<file path="src/rtl/mux_scan_reg_if.sv">
// Bus between the scan multiplexer and its surroundings: parallel channel inputs,
// selection controls and the valid/ready output sample.
interface mux_scan_reg_if #(
  parameter int unsigned N_CH = 4,
  parameter int unsigned W    = 8
);
  localparam int unsigned SEL_W = $clog2(N_CH);

  logic [N_CH*W-1:0] d;
  logic [SEL_W-1:0]  sel;
  logic              mode;
  logic              en;
  logic [W-1:0]      f;
  logic [SEL_W-1:0]  f_ch;
  logic              f_valid;
  logic              f_ready;

  modport master (
    output d, sel, mode, en, f_ready,
    input  f, f_ch, f_valid
  );

  modport slave (
    input  d, sel, mode, en, f_ready,
    output f, f_ch, f_valid
  );
endinterface

</file>
<file path="src/rtl/mux_scan_reg.sv">
// N_CH:1 multiplexer with a registered output slot, valid/ready backpressure and
// an auto-scan mode that dwells DWELL accepted samples on each channel.
module mux_scan_reg #(
  parameter int unsigned N_CH  = 4,
  parameter int unsigned W     = 8,
  parameter int unsigned DWELL = 4
) (
  input  logic          clk,
  input  logic          rst_n,
  mux_scan_reg_if.slave bus
);
  localparam int unsigned SEL_W = $clog2(N_CH);
  localparam int unsigned DW_W  = (DWELL > 1) ? $clog2(DWELL) : 1;

  typedef enum logic [1:0] {
    EMPTY = 2'd0,
    FULL  = 2'd1,
    STALL = 2'd2
  } state_e;

  state_e            state_q, state_d;
  logic [W-1:0]      f_q, f_d;
  logic [SEL_W-1:0]  f_ch_q, f_ch_d;
  logic [SEL_W-1:0]  scan_ch_q, scan_ch_d;
  logic [DW_W-1:0]   dwell_q, dwell_d;

  logic              valid_c;
  logic              free_c;
  logic              capture_c;
  logic [SEL_W-1:0]  ch_c;
  logic [W-1:0]      data_c;

  assign valid_c   = (state_q != EMPTY);
  assign free_c    = !valid_c || bus.f_ready;
  assign capture_c = bus.en && free_c;
  assign ch_c      = bus.mode ? scan_ch_q : bus.sel;

  // Channel mux; indices with no channel behind them yield zero.
  always_comb begin
    data_c = '0;
    for (int unsigned k = 0; k < N_CH; k++) begin
      if (ch_c == SEL_W'(k)) data_c = bus.d[k*W +: W];
    end
  end

  always_comb begin
    state_d   = state_q;
    f_d       = f_q;
    f_ch_d    = f_ch_q;
    scan_ch_d = scan_ch_q;
    dwell_d   = dwell_q;

    unique case (state_q)
      EMPTY: begin
        if (capture_c) state_d = FULL;
      end
      FULL, STALL: begin
        if (!bus.f_ready)  state_d = STALL;
        else if (bus.en)   state_d = FULL;
        else               state_d = EMPTY;
      end
      default: state_d = EMPTY;
    endcase

    if (capture_c) begin
      f_d    = data_c;
      f_ch_d = ch_c;
    end

    // Scan position only advances on accepted samples, so stalls never skip a channel.
    if (!bus.mode) begin
      scan_ch_d = '0;
      dwell_d   = '0;
    end else if (capture_c) begin
      if (dwell_q == DW_W'(DWELL - 1)) begin
        dwell_d   = '0;
        scan_ch_d = (scan_ch_q == SEL_W'(N_CH - 1)) ? '0 : scan_ch_q + SEL_W'(1);
      end else begin
        dwell_d = dwell_q + DW_W'(1);
      end
    end
  end

  always_ff @(posedge clk or negedge rst_n) begin
    if (!rst_n) begin
      state_q   <= EMPTY;
      f_q       <= '0;
      f_ch_q    <= '0;
      scan_ch_q <= '0;
      dwell_q   <= '0;
    end else begin
      state_q   <= state_d;
      f_q       <= f_d;
      f_ch_q    <= f_ch_d;
      scan_ch_q <= scan_ch_d;
      dwell_q   <= dwell_d;
    end
  end

  assign bus.f       = f_q;
  assign bus.f_ch    = f_ch_q;
  assign bus.f_valid = valid_c;
endmodule

</file>
<file path="src/flat_wrapper.sv">
// flat-port wrapper written by rule: the top's interface ports become plain ports
module mux_scan_reg_flat 
#(
  parameter int unsigned N_CH  = 4,
  parameter int unsigned W     = 8,
  parameter int unsigned DWELL = 4
)
  (clk, rst_n, bus_d, bus_sel, bus_mode, bus_en, bus_f_ready, bus_f, bus_f_ch, bus_f_valid);
  mux_scan_reg_if #(.N_CH(N_CH), .W(W)) bus_i ();
  input  logic clk;
  input  logic rst_n;
  input wire logic [$bits(bus_i.d)-1:0] bus_d;
  input wire logic [$bits(bus_i.sel)-1:0] bus_sel;
  input wire logic [$bits(bus_i.mode)-1:0] bus_mode;
  input wire logic [$bits(bus_i.en)-1:0] bus_en;
  input wire logic [$bits(bus_i.f_ready)-1:0] bus_f_ready;
  output wire logic [$bits(bus_i.f)-1:0] bus_f;
  output wire logic [$bits(bus_i.f_ch)-1:0] bus_f_ch;
  output wire logic [$bits(bus_i.f_valid)-1:0] bus_f_valid;
  assign bus_i.d = bus_d;
  assign bus_i.sel = bus_sel;
  assign bus_i.mode = bus_mode;
  assign bus_i.en = bus_en;
  assign bus_i.f_ready = bus_f_ready;
  assign bus_f = bus_i.f;
  assign bus_f_ch = bus_i.f_ch;
  assign bus_f_valid = bus_i.f_valid;
  mux_scan_reg #(.N_CH(N_CH), .W(W), .DWELL(DWELL)) u_core (.clk(clk), .rst_n(rst_n), .bus(bus_i));
endmodule
</file>
<file path="config.mk">
export PLATFORM = ihp-sg13g2
export DESIGN_NAME = mux_scan_reg_flat
export DESIGN_NICKNAME = d
export VERILOG_FILES = /design/src/rtl/mux_scan_reg_if.sv /design/src/rtl/mux_scan_reg.sv /design/src/flat_wrapper.sv
export SDC_FILE = /design/constraint.sdc
export NUM_CORES = 1
export LEC_CHECK = 0
export BUFFER_PORTS_ARGS = -buffer_cell sg13g2_buf_4
export CAP_MARGIN = 0
export CORE_AREA = 20 20 83 86
export CTS_CLUSTER_SIZE = 7
export DETAILED_ROUTE_END_ITERATION = 10
export DIE_AREA = 0 0 103 106
export PLACE_DENSITY_LB_ADDON = 0.05
export SLEW_MARGIN = 20
export SYNTH_ARGS = -nofsm -noshare
export SYNTH_HDL_FRONTEND = slang
export SYNTH_SLANG_ARGS = --single-unit
export TNS_END_PERCENT = 10
</file>
<file path="constraint.sdc">
create_clock -name clk -period 1.7 [get_ports clk]
set_input_delay 0 -clock clk [delete_from_list [all_inputs] [get_ports clk]]
set_output_delay 0 -clock clk [all_outputs]
set_load 0.005 [all_outputs]
</file>
## After elaboration in Yosys (flattened, before gate mapping)

Cells that the tools add are included.
W data, S select, Z words.

| operators by class | value |
|---|---|
| reductions and logical operators | 8 |
| order comparisons | 0 |
| multipliers | 0 |
| mux-type cells | 16 |
| bitwise operators | 0 |
| equality and inequality tests | 10 |
| add/subtract/negate cells | 2 |
| shift operators | 0 |
| divide/modulo/power cells | 0 |

Operators with widths:

| operator | number |
|---|---|
| $mux W8 | 4 |
| $mux W2 | 10 |
| $eq A2 B2 Y1 const B | 5 |
| $ne A2 B1 Y1 const B | 3 |
| $add A2 B1 Y2 const B | 2 |
| $eq A2 B1 Y1 const B | 2 |
| $logic_not A2 Y1 | 2 |
| $pmux W2 S2 | 1 |
| $reduce_and A2 Y1 | 1 |
| $reduce_bool A2 Y1 | 1 |
| $reduce_or A2 Y1 | 1 |
| $logic_and A1 B1 Y1 | 1 |
| $logic_not A1 Y1 | 1 |
| $logic_or A1 B1 Y1 | 1 |
| $mux W1 | 1 |

| storage, ports and cells | value |
|---|---|
| memories | 0 |
| memory bits (read-only) | 0 |
| bits in registers | 16 |
| RAM bits | 0 |
| input port bits | 39 |
| bits in latches | 0 |

## Longest topological paths before layout

Gate-level depths: netlist of run 1.

| logic depth | value |
|---|---|
| depth in word-level cells | 6 |
| depth in mapped cells | 6 |

## Worst setup path before layout of run 1

Ideal clock, no wire load.

| timing path | value |
|---|---|
| path kind | flip-flop to flip-flop |
| start point | register u_core.state_q[0] |
| end point | register u_core.scan_ch_q[0] |
| path buffers | 1 |
| data required time | 1.578 ns |
| setup time | 0.122 ns |
| cell stages (with the launch flop) | 6 |
| data arrival time | 0.702 ns |
| setup slack | 0.876 ns |
| path through | dfrbpq_1 -> nor2_1 -> o21ai_1 -> buf_2 -> nor3_1 -> mux2_1 |

| between the ends | value |
|---|---|
| longest elaborated chain between the ends | 6 |

RTL lines:

| element | line | text |
|---|---|---|
| start, declared | mux_scan_reg.sv:21 | `state_e state_q, state_d;` |
| start signal, assigned | mux_scan_reg.sv:92 | `state_q <= state_d;` |
| $reduce_bool A2 Y1 | mux_scan_reg.sv:33 | `assign valid_c = (state_q != EMPTY);` |
| $logic_not A1 Y1 | mux_scan_reg.sv:34 | `assign free_c = !valid_c \|\| bus.f_ready;` |
| $logic_or A1 B1 Y1 | mux_scan_reg.sv:34 |  |
| $logic_and A1 B1 Y1 | mux_scan_reg.sv:35 | `assign capture_c = bus.en && free_c;` |
| $ne A2 B1 Y1 (no line) | -- |  |
| $reduce_and A2 Y1 (no line) | -- |  |
| end signal, assigned | mux_scan_reg.sv:95 | `scan_ch_q <= scan_ch_d;` |
| end, declared | mux_scan_reg.sv:24 | `logic [SEL_W-1:0] scan_ch_q, scan_ch_d;` |

Every way passes these cells.
A chain may end at the register's enable or synchronous reset.

## Final worst setup path of run 1

| timing path | value |
|---|---|
| start point | register u_core.state_q[0] |
| end point | register u_core.f_q[6], in the netlist u_core.bus.f[6] |

| between the ends | value |
|---|---|
| longest elaborated chain between the ends | 4 |

RTL lines:

| element | line | text |
|---|---|---|
| $reduce_bool A2 Y1 | mux_scan_reg.sv:33 |  |
| $logic_not A1 Y1 | mux_scan_reg.sv:34 |  |
| $logic_or A1 B1 Y1 | mux_scan_reg.sv:34 |  |
| $logic_and A1 B1 Y1 | mux_scan_reg.sv:35 |  |
| end signal, assigned | mux_scan_reg.sv:87 | `f_q <= '0;` |
| end signal, assigned | mux_scan_reg.sv:93 | `f_q <= f_d;` |
| end, declared | mux_scan_reg.sv:22 | `logic [W-1:0] f_q, f_d;` |

Every way passes these cells.

==> impl_metrics.py, run 1 <==
metrics = {
    "global_route": {
        "grt_pass1_vias": 928,
        "grt-ovfl-total": 0,
        "grt_first_pass_wirelength_um": 6360,
        "track_usage": 0.0555,
        "grt_max_degree": 9,
        "antenna_found_initial": 0,
    },
    "synth": {
        "ys_ff_latch": 16,
        "postSynthCellCount": 97,
        "yosysTopAreaCell": "dfrbpq_1",
        "yosysSeqAreaShare": 0.484,
        "yosys-top-cells-area": "dfrbpq_1, a22oi_1, a221oi_1",
        "synth-warning-count": 1,
        "synthesis.area_mm2": 0.00162,
        "synth_top_area_frac": 0.484,
        "syn_nets": 136,
        "ys_types": 21,
        "synth-main-ff-cell": "dfrbpq_1",
        "synth.avg_cell_area_um2": 16.7,
        "netlist_top_cells_count": "a22oi_1, dfrbpq_1, inv_1",
    },
    "finish": {
        "final_core_util": 0.620,
        "final_area_mm2": 0.00234,
        "finalNetCount": 193,
        "drive_above_1_share": 0.362,
        "n_antenna_cell": 0,
        "syn2layout_area_growth_pct": 44.5,
    },
    "drt": {
        "drtIter0Drc": 47,
        "drc": 0,
        "routed_wl_um": 4220,
        "ant_nets": 0,
        "dr.pass1.iters": 4,
        "vias_per_cell": 5.82,
        "vias": 884,
        "avgRoutedWirePerCell_um": 27.8,
    },
    "run_status": {
        "outcome": "complete, no violations",
    },
    "critical_path": {
        "cp.required_ns": 1.75,
        "critical_path.top_delay_family": "buffers and inverters",
        "crit_path_frequent_cell": "buf_1",
        "max_stage_delay_ns": 0.21,
        "worst_setup_path_end_kind": "flop",
        "worst-endpoint-arrival_ns": 1.13,
        "crit_fanout": 8,
        "startpoint_type": "flop",
        "crit_type": "flop to flop",
        "path_cells": "nor2_1 -> o21ai_1 -> buf_1 -> buf_1 -> a221oi_1 -> a22oi_1",
        "path_buf_inv": 2,
        "cpMaxStageDelayCell": "dfrbpq_1",
    },
    "timing": {
        "clock.fmax_mhz": 926,
        "worstMarginPinSlew_ns": 0.468,
        "rsz0062_at_grt": "no",
        "skew_ns": 0.00397,
        "fin_crit_ns": 1.08,
        "fin_ws_ns": 0.620,
        "drv_fanout": 0,
        "setup_tns_ns": 0,
        "hold_viol": 0,
        "drv_slew": 0,
        "setup_violations": 0,
        "max_slew_margin": 0.813,
        "finalCritPeriodShare": 0.636,
    },
    "placement": {
        "gp_congestion": 0.557,
        "placement.io_buffers": 49,
        "place_worst_setup_slack_ns": 0.635,
        "placed_area_mm2": 0.00226,
        "dp_hpwl_um": 3540,
    },
    "power": {
        "p_per_area_mw_per_mm2": 394,
        "ir_drop_mv": 4.33,
        "power_w": 0.000923,
        "leakagePower_nw": 106,
    },
    "clocking": {
        "cts_resized": 0,
        "path_clk_slew_ns": 0.05,
        "root_buffer": "buf_2",
        "cts_setup_buffers": 0,
        "cts_tree": "built",
        "clk_path_buf_depth": 2,
        "numCtsBuffers": 5,
        "hold_buffers": 1,
        "cts_sinks": 16,
        "htree_levels": 2,
        "clock_latency_ns": 0.18,
    },
    "die": {
        "core_area_mm2": 0.00377,
        "die_h_um": 106,
        "dieArea_mm2": 0.0109,
        "pin_count": 50,
        "initial_core_util": 0.429,
        "well_tap_count": 0,
        "rows": 16,
        "die_w_um": 103,
    },
    "worst_hold_path": {
        "hold_path.class": "input port to flop",
    },
    "run": {
        "max-cap-violations": 0,
    },
}
-- worst paths after layout --
path | slack [ns] | cells after the start | to | start
hold reg to reg | 0.30 | 2 | u_core.bus.f_ch[1] | u_core.bus.f_ch[1]
hold / removal | 0.008 | 3 | u_core.state_q[0] | bus_en
min in group asynchronous | 0.38 | 2 | u_core.bus.f[2] | rst_n
max in group asynchronous | 1.03 | 3 | u_core.dwell_q[0] | rst_n
setup reg to reg | 0.62 | 6 | u_core.bus.f[6] | u_core.state_q[0]
setup / recovery | 0.62 | 6 | u_core.bus.f[6] | u_core.state_q[0]
-- flip-flops by register name, summed over array words and instances (netlist names) --
name / cells
u_core.bus.f_ch: 2
u_core.bus.f: 8
u_core.dwell_q: 2
u_core.scan_ch_q: 2
u_core.state_q: 2
-- metal layers --
layer / wire length [um] / vias to the layer above / GRT usage
Metal3: 1850 / 12 / 0.0843
Metal5: 0 / - / 0
Metal1: - / 475 / -
Metal2: 2320 / 397 / 0.147
Metal4: 52 / 0 / 0
-- report_power, final --
| part | switching, W | total [W] | internal, W |
|---|---|---|---|
| registers | 0.0000208 | 0.000593 | 0.000572 |
| clock network | 0.0000778 | 0.000136 | 0.0000580 |
| logic | 0.0000752 | 0.000194 | 0.000119 |
-- per-stage QoR --
stage,std cells,hold WS [ns]
final,152,0.00795
after global routing,152,0.00658
after CTS,151,0.00388
after detailed placement,145,0.139
after global placement,145,0.138
after floorplan,97,0.0559
-- tightest hold or removal path: cells and delay by family --
family | cells | cell delay, ns
buffers and inverters | 1 | 0.06
AOI/OAI and AO/OA | 2 | 0.10
-- layout by cell type, fill, tap and decap left out, drive strengths merged, types with 2 or more instances in the layout --
master	instances
buf	61
a22oi	16
dfrbpq	16
inv	13
o21ai	8
a221oi	8
nor2	5
a21oi	4
nand2	3
nand3	2
or3	2
nand3b	2
nor3	2
xnor2	2
and2	2
dlygate4sd3	2
-- cells by family (layout without fill, tap and decap cells) --
logic type	Yosys count	count (layout)	synth area share
AND/OR/NAND/NOR	20	20	0.115
XOR/XNOR	2	2	0.0179
AO/OA/AOI/OAI	37	37	0.254
multiplexers	1	1	0.0112
buffers and inverters	21	76	0.118
flip-flops	16	16	0.484
-- final cells by class --
cell class                      count  area [um2]
Clock buffer                        5        45.4
Fill cell                         207        1430
Inverter                           13        70.8
Multi-Input combinational cell     60         646
Sequential cell                    16         784
Timing Repair Buffer               58         795
Note: power is estimated with default switching activity, not from simulation.
==> run 2, diff against run 1 <==
ABC_AREA = 1   (was unset)
clock period = 1 ns   (was 1.7 ns; I/O delays follow)
==> run 2 against run 1 <==
Compared with the run above: worst setup slack lost 0.54 ns; via count grew 15%; flip-flop and latch count is the same; final cell count grew 32%; critical endpoint is now u_core.scan_ch_q[0].
==> impl_metrics.py, run 2 <==
metrics = {
    "timing": {
        "setup_violations": 0,
        "drv_slew": 0,
        "max_slew_margin": 0.911,
        "fin_ws_ns": 0.0788,
        "worstMarginPinSlew_ns": 0.224,
        "skew_ns": 0.00611,
        "clock.fmax_mhz": 1090,
        "hold_viol": 0,
        "fin_crit_ns": 0.921,
        "finalCritPeriodShare": 0.921,
        "drv_fanout": 0,
        "setup_tns_ns": 0,
    },
    "die": {
        "core_area_mm2": 0.00377,
        "initial_core_util": 0.485,
        "pin_count": 50,
        "die_h_um": 106,
        "dieArea_mm2": 0.0109,
        "rows": 16,
        "well_tap_count": 0,
        "die_w_um": 103,
    },
    "finish": {
        "mostFrequentLayoutCell": "buf_4",
        "final_area_mm2": 0.00273,
        "finalNetCount": 242,
        "n_antenna_cell": 0,
        "mostFrequentLayoutCells": "buf_4, nand3_1, nand2_1",
        "final_core_util": 0.723,
        "final_cells": 201,
        "syn2layout_area_growth_pct": 49.1,
        "largest_register_ffs": 8,
        "drive_above_1_share": 0.388,
    },
    "global_route": {
        "grt_max_degree": 9,
        "track_usage": 0.0604,
        "antenna_found_initial": 0,
        "grt-ovfl-total": 0,
        "grt_pass1_vias": 1084,
        "grt_first_pass_wirelength_um": 6970,
    },
    "placement": {
        "dp.cells": 186,
        "dp_hpwl_um": 3770,
        "placement.io_buffers": 49,
        "gp_congestion": 0.559,
        "placed_area_mm2": 0.00256,
        "place_worst_setup_slack_ns": 0.0675,
    },
    "synth": {
        "yosysMostFrequentCell": "nand3_1",
        "synth_compound_area_frac": 0.0754,
        "synthesis.area_mm2": 0.00183,
        "netlist_top_cells_count": "nand3_1, nand2_1, dfrbpq_1",
        "ys_ff_latch": 16,
        "synth_top_area_frac": 0.429,
        "synth_comb_area_leader": "simple AND/OR/NAND/NOR gates",
        "postSynthCellCount": 131,
        "synthXorXnorAreaFrac": 0.00794,
        "synthSimpleGateAreaFrac": 0.421,
        "syn_nets": 170,
        "yosys-top-cells-area": "dfrbpq_1, nand3_1, nand2_1",
        "synth-main-ff-cell": "dfrbpq_1",
        "synth_mux_area_frac": 0,
        "synth-warning-count": 1,
        "ys_types": 18,
        "yosysTopAreaCell": "dfrbpq_1",
        "yosysSeqAreaShare": 0.429,
        "synth.avg_cell_area_um2": 14.0,
    },
    "clocking": {
        "cts_tree": "built",
        "cts_sinks": 16,
        "clock_latency_ns": 0.19,
        "root_buffer": "buf_2",
        "numCtsBuffers": 5,
        "path_clk_slew_ns": 0.05,
        "htree_levels": 2,
        "clk_path_buf_depth": 2,
    },
    "critical_path": {
        "worst_setup_path_end_kind": "flop",
        "crit_fanout": 5,
        "critical_path.top_delay_family": "simple AND/OR/NAND/NOR gates",
        "path_cells": "nor2_2 -> nor2_2 -> nor2b_2 -> nand3_1 -> xnor2_1 -> nor2_1",
        "crit_path_frequent_cell": "nor2_2",
        "cp.required_ns": 1.06,
        "cpMaxStageDelayCell": "dfrbpq_2",
        "path_buf_inv": 0,
        "crit_type": "flop to flop",
        "max_stage_delay_ns": 0.20,
        "r2r_setup_slack_ns": 0.08,
        "worst-endpoint-arrival_ns": 0.98,
        "startpoint_type": "flop",
    },
    "power": {
        "power.switching_w": 0.000396,
        "p_seq_frac": 0.591,
        "p_per_area_mw_per_mm2": 667,
        "leakagePower_nw": 84.9,
        "internal_power_w": 0.00142,
        "swShare": 0.218,
        "ir_drop_mv": 3.38,
        "comb_power_share": 0.278,
        "clkPwrFrac": 0.130,
    },
    "drt": {
        "vias_per_cell": 5.07,
        "ant_nets": 0,
        "dr.pass1.iters": 4,
        "avgRoutedWirePerCell_um": 22.4,
        "drc": 0,
        "drtIter0Drc": 26,
        "routed_wl_um": 4490,
        "vias": 1019,
    },
    "worst_hold_path": {
        "hold_path.class": "input port to flop",
    },
    "run_status": {
        "outcome": "complete, no violations",
    },
    "run": {
        "max-cap-violations": 0,
    },
}
==> run 2: cell types whose count changed after synthesis, moves of 4 or more <==
cell / change
a21oi_1: +10
a221oi_1: -8
a22oi_1: -15
buf_2: -4
inv_1: -7
nand2_1: +17
nand2_2: +5
nand2b_1: +8
nand3_1: +24
nor2_2: +4
nor2b_1: +15
o21ai_1: -8
==> run 2: repair_timing <==
action                                 in CTS  in global routing
setup endpoints to repair                   0                 10
setup buffers                               0                  7
gates resized for setup                     0                  7
hold buffers                                3                  0
endpoints found under the hold margin       5                  0
==> run 2: power by group through the flow <==
stage | logic (W) | registers (W) | clock network (W)
2_1_floorplan | 0.000240 | 0.00107 | 0
3_3_place_gp | 0.000478 | 0.00108 | 0
3_5_place_dp | 0.000485 | 0.00108 | 0
4_1_cts | 0.000494 | 0.00107 | 0.000242
5_1_grt | 0.000557 | 0.00109 | 0.000266
6_report | 0.000506 | 0.00107 | 0.000237
==> run 2: path summary, 6_finish.rpt <==
path,end,cells after the start,from
setup / recovery,u_core.scan_ch_q[0],6,u_core.state_q[0]
hold / removal,u_core.state_q[0],4,bus_en
setup reg to reg,u_core.scan_ch_q[0],6,u_core.state_q[0]
hold reg to reg,u_core.state_q[1],1,u_core.state_q[0]
max in group asynchronous,u_core.dwell_q[1],3,rst_n
min in group asynchronous,u_core.bus.f[7],2,rst_n
==> run 2: cell type report <==
| cell class | instances | area (um2) |
|---|---|---|
| Fill cell | 195 | 1050 |
| Clock buffer | 5 | 45.4 |
| Timing Repair Buffer | 69 | 896 |
| Multi-Input combinational cell | 103 | 936 |
| Sequential cell | 16 | 787 |
| Inverter | 8 | 61.7 |
==> run 2: metrics by stage <==
stage | hold WS, ns | power [W]
after CTS | 0.0916 | 0.00181
final | 0.0854 | 0.00182
after global placement | 0.178 | 0.00156
after detailed placement | 0.179 | 0.00157
after global routing | 0.0845 | 0.00191
after floorplan | 0.0970 | 0.00131
==> run 2: worst min-delay path, cell delays in order <==
cell and delay [ns]:
buf_4 0.06, nor2b_2 0.10, inv_4 0.05, a21oi_1 0.04
==> run 2: cell families after synthesis <==
group / Yosys count
buffers and inverters: 12
AND/OR/NAND/NOR: 87
AO/OA/AOI/OAI: 15
flip-flops: 16
XOR/XNOR: 1
==> run 2: per-layer routing <==
layer	up-vias	global-route usage	routed length, um
Metal2	430	0.143	2330
Metal3	8	0.104	2130
Metal5	-	0	0
Metal4	0	0	32
Metal1	581	-	-
==> run 3, diff against run 2 <==
BUFFER_PORTS_ARGS = -buffer_cell sg13g2_buf_2   (was -buffer_cell sg13g2_buf_4)
==> run 3 against run 2 <==
Compared with the run above: critical path depth rose by 1; hold slack got worse by 0.073 ns; routed wire length fell by 1.8%; largest power group unchanged; core utilization fell by 7.4 points; flip-flop and latch count did not move; sequential power barely moved; register-to-register slack got worse by 0.04 ns; highest routed layer unchanged; design area fell by 10%; largest cell class unchanged; first-iteration DRC count rose by 100%.
==> impl_metrics.py, run 3 (synthesized netlist as in run 2, its figures left out) <==
metrics = {
    "finish": {
        "syn2layout_area_growth_pct": 33.9,
        "final_core_util": 0.649,
        "drive_above_1_share": 0.387,
        "mostFrequentLayoutCells": "buf_2, nand3_1, nand2_1",
        "n_antenna_cell": 0,
        "largest_register_ffs": 8,
        "finalNetCount": 245,
        "mostFrequentLayoutCell": "buf_2",
        "nFillCells": 218,
    },
    "timing": {
        "finalCritPeriodShare": 0.960,
        "clock.fmax_mhz": 1040,
        "drv_slew": 0,
        "fin_ws_ns": 0.0404,
        "hold_viol": 0,
        "rsz0062_at_grt": "yes",
        "setup_violations": 0,
        "worstMarginPinSlew_ns": 0.228,
        "drv_fanout": 0,
        "skew_ns": 0.00517,
        "max_slew_margin": 0.909,
        "fin_crit_ns": 0.960,
    },
    "placement": {
        "dp_hpwl_um": 3640,
        "placement.io_buffers": 49,
        "place_worst_setup_slack_ns": 0.0210,
        "gp_congestion": 0.552,
    },
    "clocking": {
        "cts_sinks": 16,
        "clk_path_buf_depth": 2,
        "root_buffer": "buf_2",
        "hold_buffers": 0,
        "cts_tree": "built",
        "path_clk_slew_ns": 0.05,
        "numCtsBuffers": 5,
        "htree_levels": 2,
        "clock_latency_ns": 0.17,
    },
    "global_route": {
        "antenna_found_initial": 0,
        "grt_first_pass_wirelength_um": 6930,
        "grt_pass1_vias": 1120,
        "grt_max_degree": 9,
        "grt-ovfl-total": 0,
        "track_usage": 0.0584,
    },
    "die": {
        "dieArea_mm2": 0.0109,
        "die_h_um": 106,
        "die_w_um": 103,
        "initial_core_util": 0.485,
        "pin_count": 50,
        "rows": 16,
        "core_area_mm2": 0.00377,
        "well_tap_count": 0,
    },
    "critical_path": {
        "r2r-start": "u_core.state_q[0]",
        "crit_path_frequent_cell": "nor2_2",
        "worst_setup_path_end_kind": "flop",
        "worst-endpoint-arrival_ns": 1.01,
        "critical_path.top_delay_family": "simple AND/OR/NAND/NOR gates",
        "crit_type": "flop to flop",
        "cpMaxStageDelayCell": "dfrbpq_2",
        "max_stage_delay_ns": 0.20,
        "r2r_cells": 7,
        "r2r_setup_slack_ns": 0.04,
        "r2r-end": "u_core.scan_ch_q[0]",
        "cp.required_ns": 1.05,
        "crit_fanout": 4,
        "path_cells": "nor2_2 -> nor2_2 -> nor2b_2 -> buf_2 -> nand3_1 -> xnor2_1 -> nor2_1",
        "startpoint_type": "flop",
        "path_buf_inv": 1,
    },
    "drt": {
        "routed_wl_um": 4410,
        "drtIter0Drc": 52,
        "drc": 0,
        "vias": 1048,
        "avgRoutedWirePerCell_um": 21.6,
        "ant_nets": 0,
        "vias_per_cell": 5.14,
        "dr.pass1.iters": 4,
    },
    "power": {
        "leakagePower_nw": 95.7,
        "ir_drop_mv": 4.55,
        "p_per_area_mw_per_mm2": 710,
    },
    "run_status": {
        "outcome": "complete, no violations",
    },
    "run": {
        "max-cap-violations": 0,
    },
    "worst_hold_path": {
        "hold_path.class": "input port to async pin",
    },
}
-- run 3: cell types whose count changed in the layout (fill, tap and decap cells not counted), sizes merged --
cell,change
buf,+6
dlygate4sd3,-3
-- run 3: worst register-to-register path, delay by kind of cell, from the launching register on --
family	cells	stage delay (ns)
xor gates and xnor gates	1	0.13
buffers and inverters	1	0.11
DFF	1	0.20
and+or+nand+nor	5	0.39
-- run 3: final cells by class --
cell class                      instances  area (um2)  area share
Multi-Input combinational cell        103         933       0.381
Sequential cell                        16         787       0.321
Timing Repair Buffer                   72         622       0.254
Inverter                                8        61.7      0.0252
Clock buffer                            5        45.4      0.0185
-- run 3: layer usage --
metal	vias up	track usage	wire, um
Metal3	14	0.0987	2050
Metal2	445	0.141	2310
Metal1	589	-	-
Metal4	0	0	55
Metal5	-	0	0
-- run 3: repair_timing --
| action | CTS | global route |
|---|---|---|
| endpoints found under the setup margin | 1 | 11 |
| hold endpoints to repair | 0 | 0 |
| pin swaps | 0 | 1 |
| resized for setup | 0 | 10 |
| setup buffers | 3 | 9 |
-- run 3: worst max-delay path by stage --
stage	from	endpoint	cells past startpoint
2_1_floorplan	u_core.state_q[0]	u_core.scan_ch_q[0]	6
3_3_place_gp	u_core.state_q[0]	u_core.bus.f[6]	8
3_5_place_dp	u_core.state_q[0]	u_core.bus.f[6]	8
4_1_cts	u_core.state_q[0]	u_core.bus.f[6]	8
5_1_grt	u_core.state_q[0]	u_core.scan_ch_q[1]	8
6_report	u_core.state_q[0]	u_core.scan_ch_q[0]	7
-- run 3: through the flow --
step	cell area, um2	setup TNS [ns]	hold slack, ns	std cells	total power, W
3_3_place_gp	2290	0	0.186	187	0.00148
5_1_grt	2450	-0.0937	0.00765	204	0.00183
4_1_cts	2360	0	0.00562	195	0.00173
2_1_floorplan	1830	0	0.0970	131	0.00131
3_5_place_dp	2290	0	0.191	187	0.00149
6_report	2450	0	0.0121	204	0.00174
-- run 3: power breakdown --
group,internal [W],switching (W)
Combinational,0.000233,0.000208
Clock,0.0000988,0.000129
Sequential,0.00102,0.0000477
Total,0.00135,0.000385
